### src/rtl/adder_fu_pkg.sv
// Shared definitions for the adder functional unit.
//   - adder opcodes (ADD/SUB and their B-variants)
//   - FSM state encoding
//   - instruction field bit positions
// Optional feature macro used elsewhere: ADDER_FU_OVERFLOW_EN
package adder_fu_pkg;

    localparam logic [3:0] OP_ADD  = 4'b0000;
    localparam logic [3:0] OP_SUB  = 4'b0001;
    localparam logic [3:0] OP_ADDB = 4'b0100;
    localparam logic [3:0] OP_SUBB = 4'b0101;

    // Instruction word fields: [3:0] opcode, [6:4] Rx, [9:7] Ry, [12:10] Rz
    localparam int unsigned OPC_LSB = 0;
    localparam int unsigned OPC_MSB = 3;
    localparam int unsigned RX_LSB  = 4;
    localparam int unsigned RX_MSB  = 6;
    localparam int unsigned RY_LSB  = 7;
    localparam int unsigned RY_MSB  = 9;
    localparam int unsigned RZ_LSB  = 10;
    localparam int unsigned RZ_MSB  = 12;

    typedef enum logic [1:0] {
        StIdle = 2'b00,
        StExec = 2'b01,
        StDone = 2'b10
    } fu_state_e;

endpackage

### src/rtl/adder_functional_unit_if.sv
// Dispatch + completion bus between reservation station and adder unit.
//   master: reservation station / completion bus side (drives issue_*, op_*, cdb_ack)
//   slave : functional unit (drives issue_ready, cdb_*)
// With ADDER_FU_OVERFLOW_EN defined an extra cdb_overflow signal is carried.
interface adder_functional_unit_if #(
    parameter int unsigned DATA_W = 16,
    parameter int unsigned TAG_W  = 3,
    parameter int unsigned INST_W = 16
);
    logic              issue_valid;
    logic [INST_W-1:0] issue_inst;
    logic [TAG_W-1:0]  issue_tag;
    logic [DATA_W-1:0] op_a;
    logic [DATA_W-1:0] op_b;
    logic              issue_ready;
    logic              cdb_valid;
    logic [TAG_W-1:0]  cdb_tag;
    logic [INST_W-1:0] cdb_inst;
    logic [DATA_W-1:0] cdb_data;
    logic              cdb_illegal;
    logic              cdb_ack;
`ifdef ADDER_FU_OVERFLOW_EN
    logic              cdb_overflow;

    modport master (
        output issue_valid, issue_inst, issue_tag, op_a, op_b, cdb_ack,
        input  issue_ready, cdb_valid, cdb_tag, cdb_inst, cdb_data, cdb_illegal, cdb_overflow
    );
    modport slave (
        input  issue_valid, issue_inst, issue_tag, op_a, op_b, cdb_ack,
        output issue_ready, cdb_valid, cdb_tag, cdb_inst, cdb_data, cdb_illegal, cdb_overflow
    );
`else
    modport master (
        output issue_valid, issue_inst, issue_tag, op_a, op_b, cdb_ack,
        input  issue_ready, cdb_valid, cdb_tag, cdb_inst, cdb_data, cdb_illegal
    );
    modport slave (
        input  issue_valid, issue_inst, issue_tag, op_a, op_b, cdb_ack,
        output issue_ready, cdb_valid, cdb_tag, cdb_inst, cdb_data, cdb_illegal
    );
`endif
endinterface

### src/rtl/adder_fu_alu.sv
// Combinational opcode decode and add/subtract.
//   opcode  in : instruction opcode field
//   op_a    in : first operand (Ry)
//   op_b    in : second operand (Rx)
//   result  out: op_a +/- op_b modulo 2^DATA_W, 0 for non-adder opcodes
//   illegal out: opcode is not an adder opcode
//   overflow out (ADDER_FU_OVERFLOW_EN only): signed overflow, 0 when illegal
module adder_fu_alu
    import adder_fu_pkg::*;
#(
    parameter int unsigned DATA_W = 16
) (
    input  logic [3:0]        opcode,
    input  logic [DATA_W-1:0] op_a,
    input  logic [DATA_W-1:0] op_b,
    output logic [DATA_W-1:0] result,
`ifdef ADDER_FU_OVERFLOW_EN
    output logic              overflow,
`endif
    output logic              illegal
);

    logic a_s, b_s, r_s;
    assign a_s = op_a[DATA_W-1];
    assign b_s = op_b[DATA_W-1];
    assign r_s = result[DATA_W-1];

    always_comb begin
        result  = '0;
        illegal = 1'b0;
`ifdef ADDER_FU_OVERFLOW_EN
        overflow = 1'b0;
`endif
        case (opcode)
            OP_ADD, OP_ADDB: begin
                result = op_a + op_b;
`ifdef ADDER_FU_OVERFLOW_EN
                overflow = (a_s == b_s) && (r_s != a_s);
`endif
            end
            OP_SUB, OP_SUBB: begin
                result = op_a - op_b;
`ifdef ADDER_FU_OVERFLOW_EN
                overflow = (a_s != b_s) && (r_s != a_s);
`endif
            end
            default: illegal = 1'b1;
        endcase
    end

`ifndef ADDER_FU_OVERFLOW_EN
    // Sign bits only feed the overflow logic.
    logic unused_signs;
    assign unused_signs = a_s ^ b_s ^ r_s;
`endif

endmodule

### src/rtl/adder_functional_unit.sv
// Adder functional unit: accepts one ADD/SUB dispatch when idle, completes it
// LATENCY cycles later on the completion port and holds it until cdb_ack.
//   clk, rst : rising-edge clock, asynchronous active-high reset
//   bus      : adder_functional_unit_if.slave (issue_* in, issue_ready out,
//              cdb_* out, cdb_ack in)
// Optional macro ADDER_FU_OVERFLOW_EN adds cdb_overflow.
module adder_functional_unit
    import adder_fu_pkg::*;
#(
    parameter int unsigned DATA_W  = 16,
    parameter int unsigned TAG_W   = 3,
    parameter int unsigned INST_W  = 16,
    parameter int unsigned LATENCY = 3
) (
    input  logic                    clk,
    input  logic                    rst,
    adder_functional_unit_if.slave  bus
);

    localparam logic [3:0] CNT_INIT = 4'(LATENCY - 1);

    fu_state_e         state_q, state_d;
    logic [3:0]        cnt_q, cnt_d;
    logic [TAG_W-1:0]  tag_q, tag_d;
    logic [INST_W-1:0] inst_q, inst_d;
    logic [DATA_W-1:0] data_q, data_d;
    logic              illegal_q, illegal_d;

    logic [DATA_W-1:0] alu_result;
    logic              alu_illegal;
`ifdef ADDER_FU_OVERFLOW_EN
    logic              alu_overflow;
    logic              ovf_q, ovf_d;
`endif

    // Result is computed from the dispatch inputs and captured on acceptance.
    adder_fu_alu #(
        .DATA_W (DATA_W)
    ) u_alu (
        .opcode   (bus.issue_inst[OPC_MSB:OPC_LSB]),
        .op_a     (bus.op_a),
        .op_b     (bus.op_b),
        .result   (alu_result),
`ifdef ADDER_FU_OVERFLOW_EN
        .overflow (alu_overflow),
`endif
        .illegal  (alu_illegal)
    );

    always_comb begin
        state_d   = state_q;
        cnt_d     = cnt_q;
        tag_d     = tag_q;
        inst_d    = inst_q;
        data_d    = data_q;
        illegal_d = illegal_q;
`ifdef ADDER_FU_OVERFLOW_EN
        ovf_d     = ovf_q;
`endif
        unique case (state_q)
            StIdle: begin
                if (bus.issue_valid) begin
                    tag_d     = bus.issue_tag;
                    inst_d    = bus.issue_inst;
                    data_d    = alu_result;
                    illegal_d = alu_illegal;
`ifdef ADDER_FU_OVERFLOW_EN
                    ovf_d     = alu_overflow;
`endif
                    cnt_d     = CNT_INIT;
                    state_d   = (LATENCY == 1) ? StDone : StExec;
                end
            end
            StExec: begin
                cnt_d = cnt_q - 4'd1;
                if (cnt_q == 4'd1) begin
                    state_d = StDone;
                end
            end
            StDone: begin
                if (bus.cdb_ack) begin
                    state_d = StIdle;
                end
            end
            default: state_d = StIdle;
        endcase
    end

    always_ff @(posedge clk or posedge rst) begin
        if (rst) begin
            state_q   <= StIdle;
            cnt_q     <= '0;
            tag_q     <= '0;
            inst_q    <= '0;
            data_q    <= '0;
            illegal_q <= 1'b0;
`ifdef ADDER_FU_OVERFLOW_EN
            ovf_q     <= 1'b0;
`endif
        end else begin
            state_q   <= state_d;
            cnt_q     <= cnt_d;
            tag_q     <= tag_d;
            inst_q    <= inst_d;
            data_q    <= data_d;
            illegal_q <= illegal_d;
`ifdef ADDER_FU_OVERFLOW_EN
            ovf_q     <= ovf_d;
`endif
        end
    end

    assign bus.issue_ready  = (state_q == StIdle);
    assign bus.cdb_valid    = (state_q == StDone);
    assign bus.cdb_tag      = tag_q;
    assign bus.cdb_inst     = inst_q;
    assign bus.cdb_data     = data_q;
    assign bus.cdb_illegal  = illegal_q;
`ifdef ADDER_FU_OVERFLOW_EN
    assign bus.cdb_overflow = ovf_q;
`endif

endmodule

### src/flat_wrapper.sv
// flat-port wrapper written by rule: the top's interface ports become plain ports
module adder_functional_unit_flat import adder_fu_pkg::*;
#(
    parameter int unsigned DATA_W  = 16,
    parameter int unsigned TAG_W   = 3,
    parameter int unsigned INST_W  = 16,
    parameter int unsigned LATENCY = 3
)
  (clk, rst, bus_issue_valid, bus_issue_inst, bus_issue_tag, bus_op_a, bus_op_b, bus_cdb_ack, bus_issue_ready, bus_cdb_valid, bus_cdb_tag, bus_cdb_inst, bus_cdb_data, bus_cdb_illegal);
  adder_functional_unit_if #(.DATA_W(DATA_W), .TAG_W(TAG_W), .INST_W(INST_W)) bus_i ();
  input  logic clk;
  input  logic rst;
  input wire logic [$bits(bus_i.issue_valid)-1:0] bus_issue_valid;
  input wire logic [$bits(bus_i.issue_inst)-1:0] bus_issue_inst;
  input wire logic [$bits(bus_i.issue_tag)-1:0] bus_issue_tag;
  input wire logic [$bits(bus_i.op_a)-1:0] bus_op_a;
  input wire logic [$bits(bus_i.op_b)-1:0] bus_op_b;
  input wire logic [$bits(bus_i.cdb_ack)-1:0] bus_cdb_ack;
  output wire logic [$bits(bus_i.issue_ready)-1:0] bus_issue_ready;
  output wire logic [$bits(bus_i.cdb_valid)-1:0] bus_cdb_valid;
  output wire logic [$bits(bus_i.cdb_tag)-1:0] bus_cdb_tag;
  output wire logic [$bits(bus_i.cdb_inst)-1:0] bus_cdb_inst;
  output wire logic [$bits(bus_i.cdb_data)-1:0] bus_cdb_data;
  output wire logic [$bits(bus_i.cdb_illegal)-1:0] bus_cdb_illegal;
  assign bus_i.issue_valid = bus_issue_valid;
  assign bus_i.issue_inst = bus_issue_inst;
  assign bus_i.issue_tag = bus_issue_tag;
  assign bus_i.op_a = bus_op_a;
  assign bus_i.op_b = bus_op_b;
  assign bus_i.cdb_ack = bus_cdb_ack;
  assign bus_issue_ready = bus_i.issue_ready;
  assign bus_cdb_valid = bus_i.cdb_valid;
  assign bus_cdb_tag = bus_i.cdb_tag;
  assign bus_cdb_inst = bus_i.cdb_inst;
  assign bus_cdb_data = bus_i.cdb_data;
  assign bus_cdb_illegal = bus_i.cdb_illegal;
  adder_functional_unit #(.DATA_W(DATA_W), .TAG_W(TAG_W), .INST_W(INST_W), .LATENCY(LATENCY)) u_core (.clk(clk), .rst(rst), .bus(bus_i));
endmodule
### config.mk
export PLATFORM = asap7
export DESIGN_NAME = adder_functional_unit_flat
export DESIGN_NICKNAME = d
export VERILOG_FILES = /design/src/rtl/adder_fu_pkg.sv /design/src/rtl/adder_functional_unit_if.sv /design/src/rtl/adder_fu_alu.sv /design/src/rtl/adder_functional_unit.sv /design/src/flat_wrapper.sv
export SDC_FILE = /design/constraint.sdc
export NUM_CORES = 1
export LEC_CHECK = 0
export BUFFER_PORTS_ARGS = -buffer_cell BUFx2_ASAP7_75t_R
export CAP_MARGIN = 20
export CORE_ASPECT_RATIO = 0.5
export CORE_MARGIN = 1.2
export CORE_UTILIZATION = 50
export CORNER = TC
export CTS_BUF_LIST = BUFx4_ASAP7_75t_R BUFx8_ASAP7_75t_R
export DETAILED_ROUTE_END_ITERATION = 10
export PLACE_DENSITY = 0.77
export SLEW_MARGIN = 20
export SYNTH_ARGS = -nofsm -noshare
export SYNTH_HDL_FRONTEND = slang
export SYNTH_HIERARCHICAL = 1
export SYNTH_MINIMUM_KEEP_SIZE = 0
export SYNTH_SLANG_ARGS = --single-unit
### constraint.sdc
# times in ps, capacitances in fF
create_clock -name clk -period 486 [get_ports clk]
set_input_delay 48.6 -clock clk [delete_from_list [all_inputs] [get_ports clk]]
set_output_delay 48.6 -clock clk [all_outputs]
set_load 1 [all_outputs]
# Word-level counts from Yosys, hierarchy flattened
# Index checks and enable logic that the tools add are counted.
word_totals:
  reg_bits: 42
  inputBits: 55
  out_inout_bits: 38
  word_cells: 35
classes:
  addsub: 3
  n_eq_ne: 9
  n_mux: 8
  reduce_logical: 9
op_table:
  columns: ["cell", "n"]
  rows:
  - ["one-hot mux 16 bit (2 select lines)", 1]
  - ["adder 16 bit", 1]
  - ["subtractor 16 bit", 1]
  - ["equality test 4 x 1 -> 1 bit (second input constant)", 2]
  - ["equality test 4 x 3 -> 1 bit (second input constant)", 2]
  - ["one-hot mux 4 bit (2 select lines)", 1]
  - ["2-to-1 mux 2 bit", 3]
  - ["one-hot mux 2 bit (3 select lines)", 1]
  - ["zero test 4 bit", 1]
  - ["2-to-1 mux 4 bit", 1]
  - ["inequality test 2 bit (second input constant)", 2]
  - ["AND reduction 2 bit", 2]
  - ["OR reduction 2 bit", 2]
  - ["OR reduction 4 bit", 1]
  - ["subtractor 4 x 1 -> 4 bit (second input constant)", 1]
  - ["AND reduction 3 bit", 1]
  - ["equality test 2 x 1 -> 1 bit (second input constant)", 1]
  - ["equality test 2 bit (second input constant)", 1]
  - ["zero test 2 bit", 1]
  - ["inequality test 2 x 1 -> 1 bit (second input constant)", 1]
  - ["nonzero test 2 bit", 1]
  - ["2-to-1 mux 1 bit", 1]

# Longest topological paths before layout
# Gate-level depths: netlist of the first run.
depth:
  word_depth: 3
  ltp_mapped: 14

# Modules after synthesis
# Netlist of the first run, hierarchy kept.
by_module_without_submodules:
  columns: ["mod", "n_inst", "cells_each", "area_each_um2", "seq_area_each_um2"]
  rows:
  - ["adder_functional_unit", 1, 192, 28.460, 15.921]
  - ["adder_fu_alu", 1, 247, 26.084, 0.000]

# Worst setup path after synthesis of the first run
# No wires, ideal clock.
synth_timing:
  path_type: "input -> register"
  start: "input port bus_issue_inst[0]"
  end: "register u_core.data_q[14], in the netlist u_core/bus.cdb_data[14]"
  setup_ps: 18.8
  arrival_ps: 416.9
  path_slack_ps: 50.3
  cell_stages: 14
  path_buffers: 1
  cell_sequence: "BUFx2 AO21x1 XNOR2x2 INVx1 FAx1 OR2x2 OA31x2 MAJx2 OR3x1 AO221x1 NAND2x1 AND3x1 OR4x1 OA21x2"
synth_via:
  elab_chain_cells: 3
  word_cells_on_any_way: 7
  classes_between: "eq/ne: 3; mux: 1; reduce/logical: 3"
synth_lines:
  columns: ["element", "line_no", "source"]
  rows:
  - ["start: declaration", "flat_wrapper.sv:14", "input wire logic [$bits(bus_i.issue_inst)-1:0] bus_issue_inst;"]
  - ["equality test 4 x 1 -> 1 bit, or another cell as far along", "adder_fu_alu.sv:34", "case (opcode)"]
  - ["OR reduction 2 bit", "adder_fu_alu.sv:34", null]
  - ["one-hot mux 16 bit (2 select lines) *", "adder_fu_alu.sv:34", null]
  - ["named net u_core.alu_result[14]", "adder_functional_unit.sv:29", "logic [DATA_W-1:0] alu_result;"]
  - ["end signal: assignment", "adder_functional_unit.sv:105", "data_q <= data_d;"]
  - ["end: declaration", "adder_functional_unit.sv:26", "logic [DATA_W-1:0] data_q, data_d;"]
# The timed path passes the listed nets; every way through them passes the cells marked *.
# A chain may end at the register's enable or synchronous reset.

# Final worst setup path of the first run
layout_timing:
  start: "input port bus_issue_inst[3]"
  end: "register u_core.data_q[14], in the netlist u_core/bus.cdb_data[14]"
# Same word-level chain as after synthesis.

==> results.json, run 1 <==
{
  "slowest_stage": "XNOR2x2",
  "fin_crit_ps": 406.2,
  "tightest_slew_ps": 212.4,
  "rr_endpoint": "u_core/bus.cdb_inst[0]$_DFFE_PP0P_",
  "dp.cells": 608,
  "wl_per_cell_um": 1.797,
  "cts.clk_slew.worst_paths_ps": 23,
  "via_per_inst": 6.948,
  "ys_warn_count": 34,
  "final_util_pct": 61.71,
  "nNetsFinal": 619,
  "fin_crit_sh_pct": 83.57,
  "p_per_area_nw_per_um2": 9679,
  "start_kind": "input pin",
  "regArea_um2": 15.92,
  "cts_htree_levels": 2,
  "yosysSeqAreaShare_pct": 29.19,
  "core_um2": 103.1,
  "multi_input_area_um2": 33.07,
  "track_usage_pct": 7.986,
  "synthDistinctLibCells": 39,
  "fillers": 629,
  "die-width_um": 17.17,
  "power.leakage_uw": 0.04439,
  "finalHoldViolCount": 0,
  "r2r_cells": 3,
  "vias": 4273,
  "drc": 0,
  "drive_gt1_share_pct": 44.76,
  "drtIter0Drc": 105,
  "status": "complete, no violations",
  "grt_pass1_wl_um": 1818,
  "path_cells": "BUFx2 -> NOR2x1 -> AO21x1 -> XNOR2x2 -> INVx1 -> FAx1 -> OR2x2 -> OA31x2 -> MAJx2 -> OR3x1 -> AO221x1 -> NAND2x1 -> AND3x1 -> OR4x1 -> OA21x2",
  "ys_top_cells_by_area": "DFFASRHQNx1 (29%), OA21x2 (9.9%), AO21x1 (8.5%), XNOR2x2 (7.1%), INVx1 (5.9%)",
  "worstHoldStart": "bus_issue_inst[6]",
  "fmax_ghz": 2.462,
  "gr-total-overflow": 0,
  "place_hpwl_um": 866.7,
  "end_kind": "register",
  "drt-m2-wl_um": 441,
  "rsz0062_at_grt": "false",
  "timing.rr.start": "u_core/state_q[0]$_DFFE_PP0P_",
  "start_util_pct": 52.90,
  "drv_cap": 0,
  "firstDrtPassIters": 4,
  "clk_latency_ps": 56,
  "arrival_ps": 444,
  "power.total_uw": 615.8,
  "fin_ws_ps": 79.83,
  "area_growth_pct": 16.65,
  "netlist_instances": 439,
  "port_buffers": 92,
  "ir_drop_mv": 4.088,
  "whs_path_depth": 2,
  "ctsResizeCount": 0,
  "hold_end": "u_core/bus.cdb_inst[6]$_DFFE_PP0P_",
  "grt_max_degree": 40,
  "synth_area_um2": 54.54,
  "post-place-ws_ps": 19.35,
  "drv_slew": 0,
  "avgSynthCellArea_um2": 0.1242,
  "yosys_register_bits": 42,
  "cts_buffer_depth": 2,
  "cts_setup_buffers": 0,
  "cts_tree": "done",
  "antenna_left": 0,
  "maxSlewHeadroom_pct": 33.62,
  "gp_congestion": 0.5474,
  "stdcell_count": 615,
  "fin_tns_setup_ps": 0,
  "rrSetupSlack_ps": 171,
  "route.m4.wl_um": 101,
  "cp.required_ps": 524,
  "cts_root_buffer": "BUFx4",
  "cts_made_buffers": 5,
  "dieArea_um2": 168.0,
  "wl_m3_um": 509,
  "grt_pass1_vias": 3886,
  "cts.sinks": 42,
  "io-pin-count": 93,
  "yosysTopAreaCellShare_pct": 29.19,
  "skew_ps": 3.438,
  "hold_buffers": 0,
  "path_class": "in -> reg",
  "die_y_um": 9.785,
  "wl_um": 1105,
  "setup_viol": 0,
  "diodes": 0,
  "max_stage_delay_ps": 38,
  "hp-class": "in -> reg",
  "cp_max_fo": 4,
  "yosys.area.top_type": "DFFASRHQNx1",
  "rows": 26
}
per-layer routing:
| layer | share of wire, % | global-route usage [%] | vias up |
|---|---|---|---|
| M2 | 40 | 19.16 | 2270 |
| M1 | - | - | 1679 |
| M4 | 9.1 | 1.902 | 61 |
| M3 | 46 | 15.07 | 263 |
| M5 | 4.8 | 2.763 | 0 |
| M7 | 0 | 0 | - |
| M6 | 0 | 0 | 0 |
power by group:
group / leakage [uW] / switching, uW / internal [uW]
Sequential: 0.00766 / 23.1 / 180
Clock: 0.000836 / 30.5 / 25.9
Combinational: 0.0359 / 161 / 196
logic make-up (layout without fill, tap and decap cells):
kind of cell | count (synthesis) | in the layout | share of synthesized area [%]
DFF | 42 | 42 | 29.19
xor gates and xnor gates | 39 | 39 | 11.57
AOI/OAI and AO/OA | 152 | 152 | 30.05
adders and majority gates | 9 | 9 | 2.299
buffers and inverters | 96 | 179 | 10.10
other | 1 | 42 | 0.08019
and+or+nand+nor | 100 | 100 | 16.71
final cells by class:
class	count	area share [%]
multi-input combinational	300	51.97
tap	52	2.383
timing repair buffer	99	11.59
clock buffer	7	1.123
tie	42	2.887
inverter	73	5.018
sequential	42	25.02
flip-flops by register name, indices dropped and copies added (netlist names):
| signal | flops |
|---|---|
| u_core/bus.cdb_illegal | 1 |
| u_core/bus.cdb_data | 16 |
| u_core/bus.cdb_tag | 3 |
| u_core/state_q | 2 |
| u_core/cnt_q | 4 |
| u_core/bus.cdb_inst | 16 |
stage by stage:
stage | hold WS (ps) | area, um^2
CTS | 12.40 | 63.63
global route | 9.561 | 63.63
global placement | 65.35 | 62.91
floorplan | 59.27 | 56.34
finish | 13.08 | 63.63
detailed placement | 65.49 | 62.91
placed cells by master, fill, tap and decap left out, drive strengths merged, types with 4 or more instances in the layout:
cell and instances:
DFFASRHQN 42, OAI21 5, NAND2 14, OR4 8, XNOR2 28, AOI211 4
MAJ 8, AO221 5, AO22 4, TIEHI 42, XOR2 11, AOI21 4
OR3 15, INV 73, AO21 53, AND2 24, AND3 10, OAI22 4
OR2 12, OA211 6, NOR2 13, BUF 106, OA21 53, AO32 4
critical path, delay by kind of cell:
family | cells | cell delay (ps)
AOI/OAI and AO/OA | 4 | 105
xor gates and xnor gates | 1 | 38
adders and majority gates | 2 | 62
buffers and inverters | 2 | 33
and+or+nand+nor | 6 | 155
synth_stat cells (all sizes together):
master,n
INV,73
OR2,12
XNOR2,28
OA33,3
AO21,53
OR4,8
OA21,53
AND2,24
NAND2,14
OA211,6
OAI22,4
OR3,15
OR5,1
AOI21,4
NOR2,13
MAJ,8
TIEHI,1
AOI221,1
BUF,23
AOI22,2
OA22,3
FA,1
AND3,10
NOR3,1
AOI211,4
OA31,1
XOR2,11
AO22,4
OAI21,5
DFFASRHQN,42
AO221,5
AND4,2
AO32,4
worst max-delay path by stage:
stage,startpoint,endpoint,slack [ps]
5_1_grt,bus_issue_inst[3],u_core/bus.cdb_data[14]$_DFFE_PP0P_,68
6_report,bus_issue_inst[3],u_core/bus.cdb_data[14]$_DFFE_PP0P_,80
2_1_floorplan,bus_issue_inst[0],u_core/bus.cdb_data[14]$_DFFE_PP0P_,50
4_1_cts,bus_issue_inst[3],u_core/bus.cdb_data[14]$_DFFE_PP0P_,79
3_5_place_dp,bus_issue_inst[3],u_core/bus.cdb_data[14]$_DFFE_PP0P_,19
3_3_place_gp,bus_issue_inst[3],u_core/bus.cdb_data[14]$_DFFE_PP0P_,24
Note: power is estimated with default switching activity, not from simulation.
==> run 2: changes to the inputs <==
==> constraint.sdc (replaced) <==
# times in ps, capacitances in fF
create_clock -name clk -period 390 [get_ports clk]
set_input_delay 39 -clock clk [delete_from_list [all_inputs] [get_ports clk]]
set_output_delay 39 -clock clk [all_outputs]
set_load 1 [all_outputs]
==> run 2 against run 1 <==
Effect of this change:
- combinational power rose by 31%
- routed wire length up 9.5%
- worst hold slack lost 11 ps
- clock skew rose by 0.53 ps
- global-route usage grew 0.73 points
- sequential power rose by 25%
- critical path depth is the same
- cell area is 8.0% higher
- clock power increased by 39%
==> results.json, run 2 (synthesis results as in run 1) <==
{
  "post-place-ws_ps": -37.57,
  "cts_root_buffer": "BUFx4",
  "rows": 26,
  "start_kind": "input pin",
  "power.total_uw": 799.7,
  "path_class": "in -> reg",
  "wl_per_cell_um": 1.801,
  "fin_crit_sh_pct": 95.07,
  "fin_crit_ps": 370.8,
  "finalHoldViolCount": 0,
  "dieArea_um2": 168.0,
  "skew_ps": 3.970,
  "tightest_slew_ps": 143.1,
  "io-pin-count": 93,
  "clk_latency_ps": 56,
  "final_common_cell": "BUFx2",
  "cp_top_family": "simple AND/OR/NAND/NOR gates",
  "cts.sinks": 42,
  "start_util_pct": 52.90,
  "drtIter0Drc": 99,
  "rsz0062_at_grt": "false",
  "grt_pass1_wl_um": 1984,
  "via_per_inst": 6.821,
  "vias": 4584,
  "fillers": 568,
  "setup_viol": 0,
  "fmax_ghz": 2.697,
  "grt_pass1_vias": 4204,
  "die-width_um": 17.17,
  "grt_max_degree": 43,
  "path_cells": "BUFx2 -> NOR2x2 -> AO21x1 -> XNOR2x2 -> INVx2 -> FAx1 -> OR2x2 -> OA31x2 -> MAJx2 -> OR3x1 -> AO221x1 -> NAND2x1 -> AND3x1 -> OR4x1 -> OA21x2",
  "slowest_stage": "XNOR2x2",
  "end_kind": "register",
  "cts.clk_slew.worst_paths_ps": 26,
  "p_per_area_nw_per_um2": 11640,
  "ir_drop_mv": 5.529,
  "cts_made_buffers": 5,
  "track_usage_pct": 8.716,
  "gr-total-overflow": 0,
  "drv_slew": 0,
  "maxSlewHeadroom_pct": 55.29,
  "fin_ws_ps": 19.24,
  "antenna_left": 0,
  "arrival_ps": 409,
  "area_growth_pct": 25.96,
  "cts_buffer_depth": 2,
  "max_stage_delay_ps": 38,
  "nNetsFinal": 675,
  "drv_cap": 0,
  "ctsResizeCount": 0,
  "drt-m2-wl_um": 483,
  "final_cell_mix": "BUFx2 (94), INVx1 (72), BUFx3 (60), AO21x1 (53), OA21x2 (53)",
  "hp-class": "in -> reg",
  "port_buffers": 92,
  "die_y_um": 9.785,
  "power.leakage_uw": 0.05119,
  "drive_gt1_share_pct": 50.16,
  "place_hpwl_um": 951.2,
  "wl_m3_um": 581,
  "status": "complete, no violations",
  "diodes": 0,
  "drc": 0,
  "critPathBufInv": 2,
  "core_um2": 103.1,
  "cts_htree_levels": 2,
  "firstDrtPassIters": 4,
  "wl_um": 1210,
  "route.m4.wl_um": 101,
  "routed.top_layer": "M5",
  "cp.required_ps": 428,
  "cts_tree": "done",
  "gp_congestion": 0.5455,
  "cp_max_fo": 4,
  "rrSetupSlack_ps": 85
}
run 2: changes by cell type in the layout (fill, tap and decap cells not counted), sizes merged:
cell / delta
BUF: +56
INV: +1
run 2: worst paths after layout:
path / start / end / cells past startpoint
worst max-delay path: bus_issue_inst[3] / u_core/bus.cdb_data[14]$_DFFE_PP0P_ / 15
max in group asynchronous: rst / u_core/bus.cdb_tag[2]$_DFFE_PP0P_ / 3
worst min register to register: u_core/cnt_q[2]$_DFFE_PP0P_ / u_core/cnt_q[2]$_DFFE_PP0P_ / 1
min in group asynchronous: rst / u_core/bus.cdb_inst[7]$_DFFE_PP0P_ / 3
worst min-delay path: bus_cdb_ack / u_core/state_q[1]$_DFFE_PP0P_ / 3
worst max register to register: u_core/state_q[0]$_DFFE_PP0P_ / u_core/bus.cdb_data[14]$_DFFE_PP0P_ / 3
run 2: layer usage:
layer	GRT usage, %	up-vias
M7	0	-
M6	0	0
M5	2.225	0
M4	1.788	58
M3	17.45	266
M2	20.68	2470
M1	-	1790
run 2: repair_timing:
action | in CTS | in global routing
endpoints found under the hold margin | 0 | 2
setup buffers | 0 | 0
setup endpoints to repair | 0 | 0
hold buffers | 0 | 2
run 2: worst reg2reg max path: cells and delay by family (launching register included):
kind	cells	stage delay (ps)
AO/OA/AOI/OAI	1	53
AND/OR/NAND/NOR	2	141
flip-flops	1	94
run 2: per-stage QoR:
stage               TNS (ps)  hold WS (ps)  cell area, um^2  utilization, %  std cells
floorplan             -18.97         49.67            56.60               -        480
global placement      -202.4         65.75            67.71           65.67        662
detailed placement    -228.3         65.85            67.71           65.67        662
CTS                        0         1.653            68.56           66.49        670
global route               0        0.1377            68.70           66.63        672
finish                     0         1.837            68.70           66.63        672
run 2: power by group:
group	leakage, uW	internal (uW)	total, uW	switching, uW
registers	0.00766	224	253	29.1
clock network	0.00101	37.0	78.4	41.4
logic	0.0425	261	468	207
run 2: layout make-up:
cell class	count	area [um^2]	area share, %
timing repair buffer	155	12.25	17.83
inverter	73	3.208	4.669
clock inverter	1	0.05832	0.08489
tap	52	1.516	2.207
sequential	42	15.92	23.17
tie	42	1.837	2.674
multi-input combinational	300	33.13	48.22
clock buffer	7	0.7873	1.146
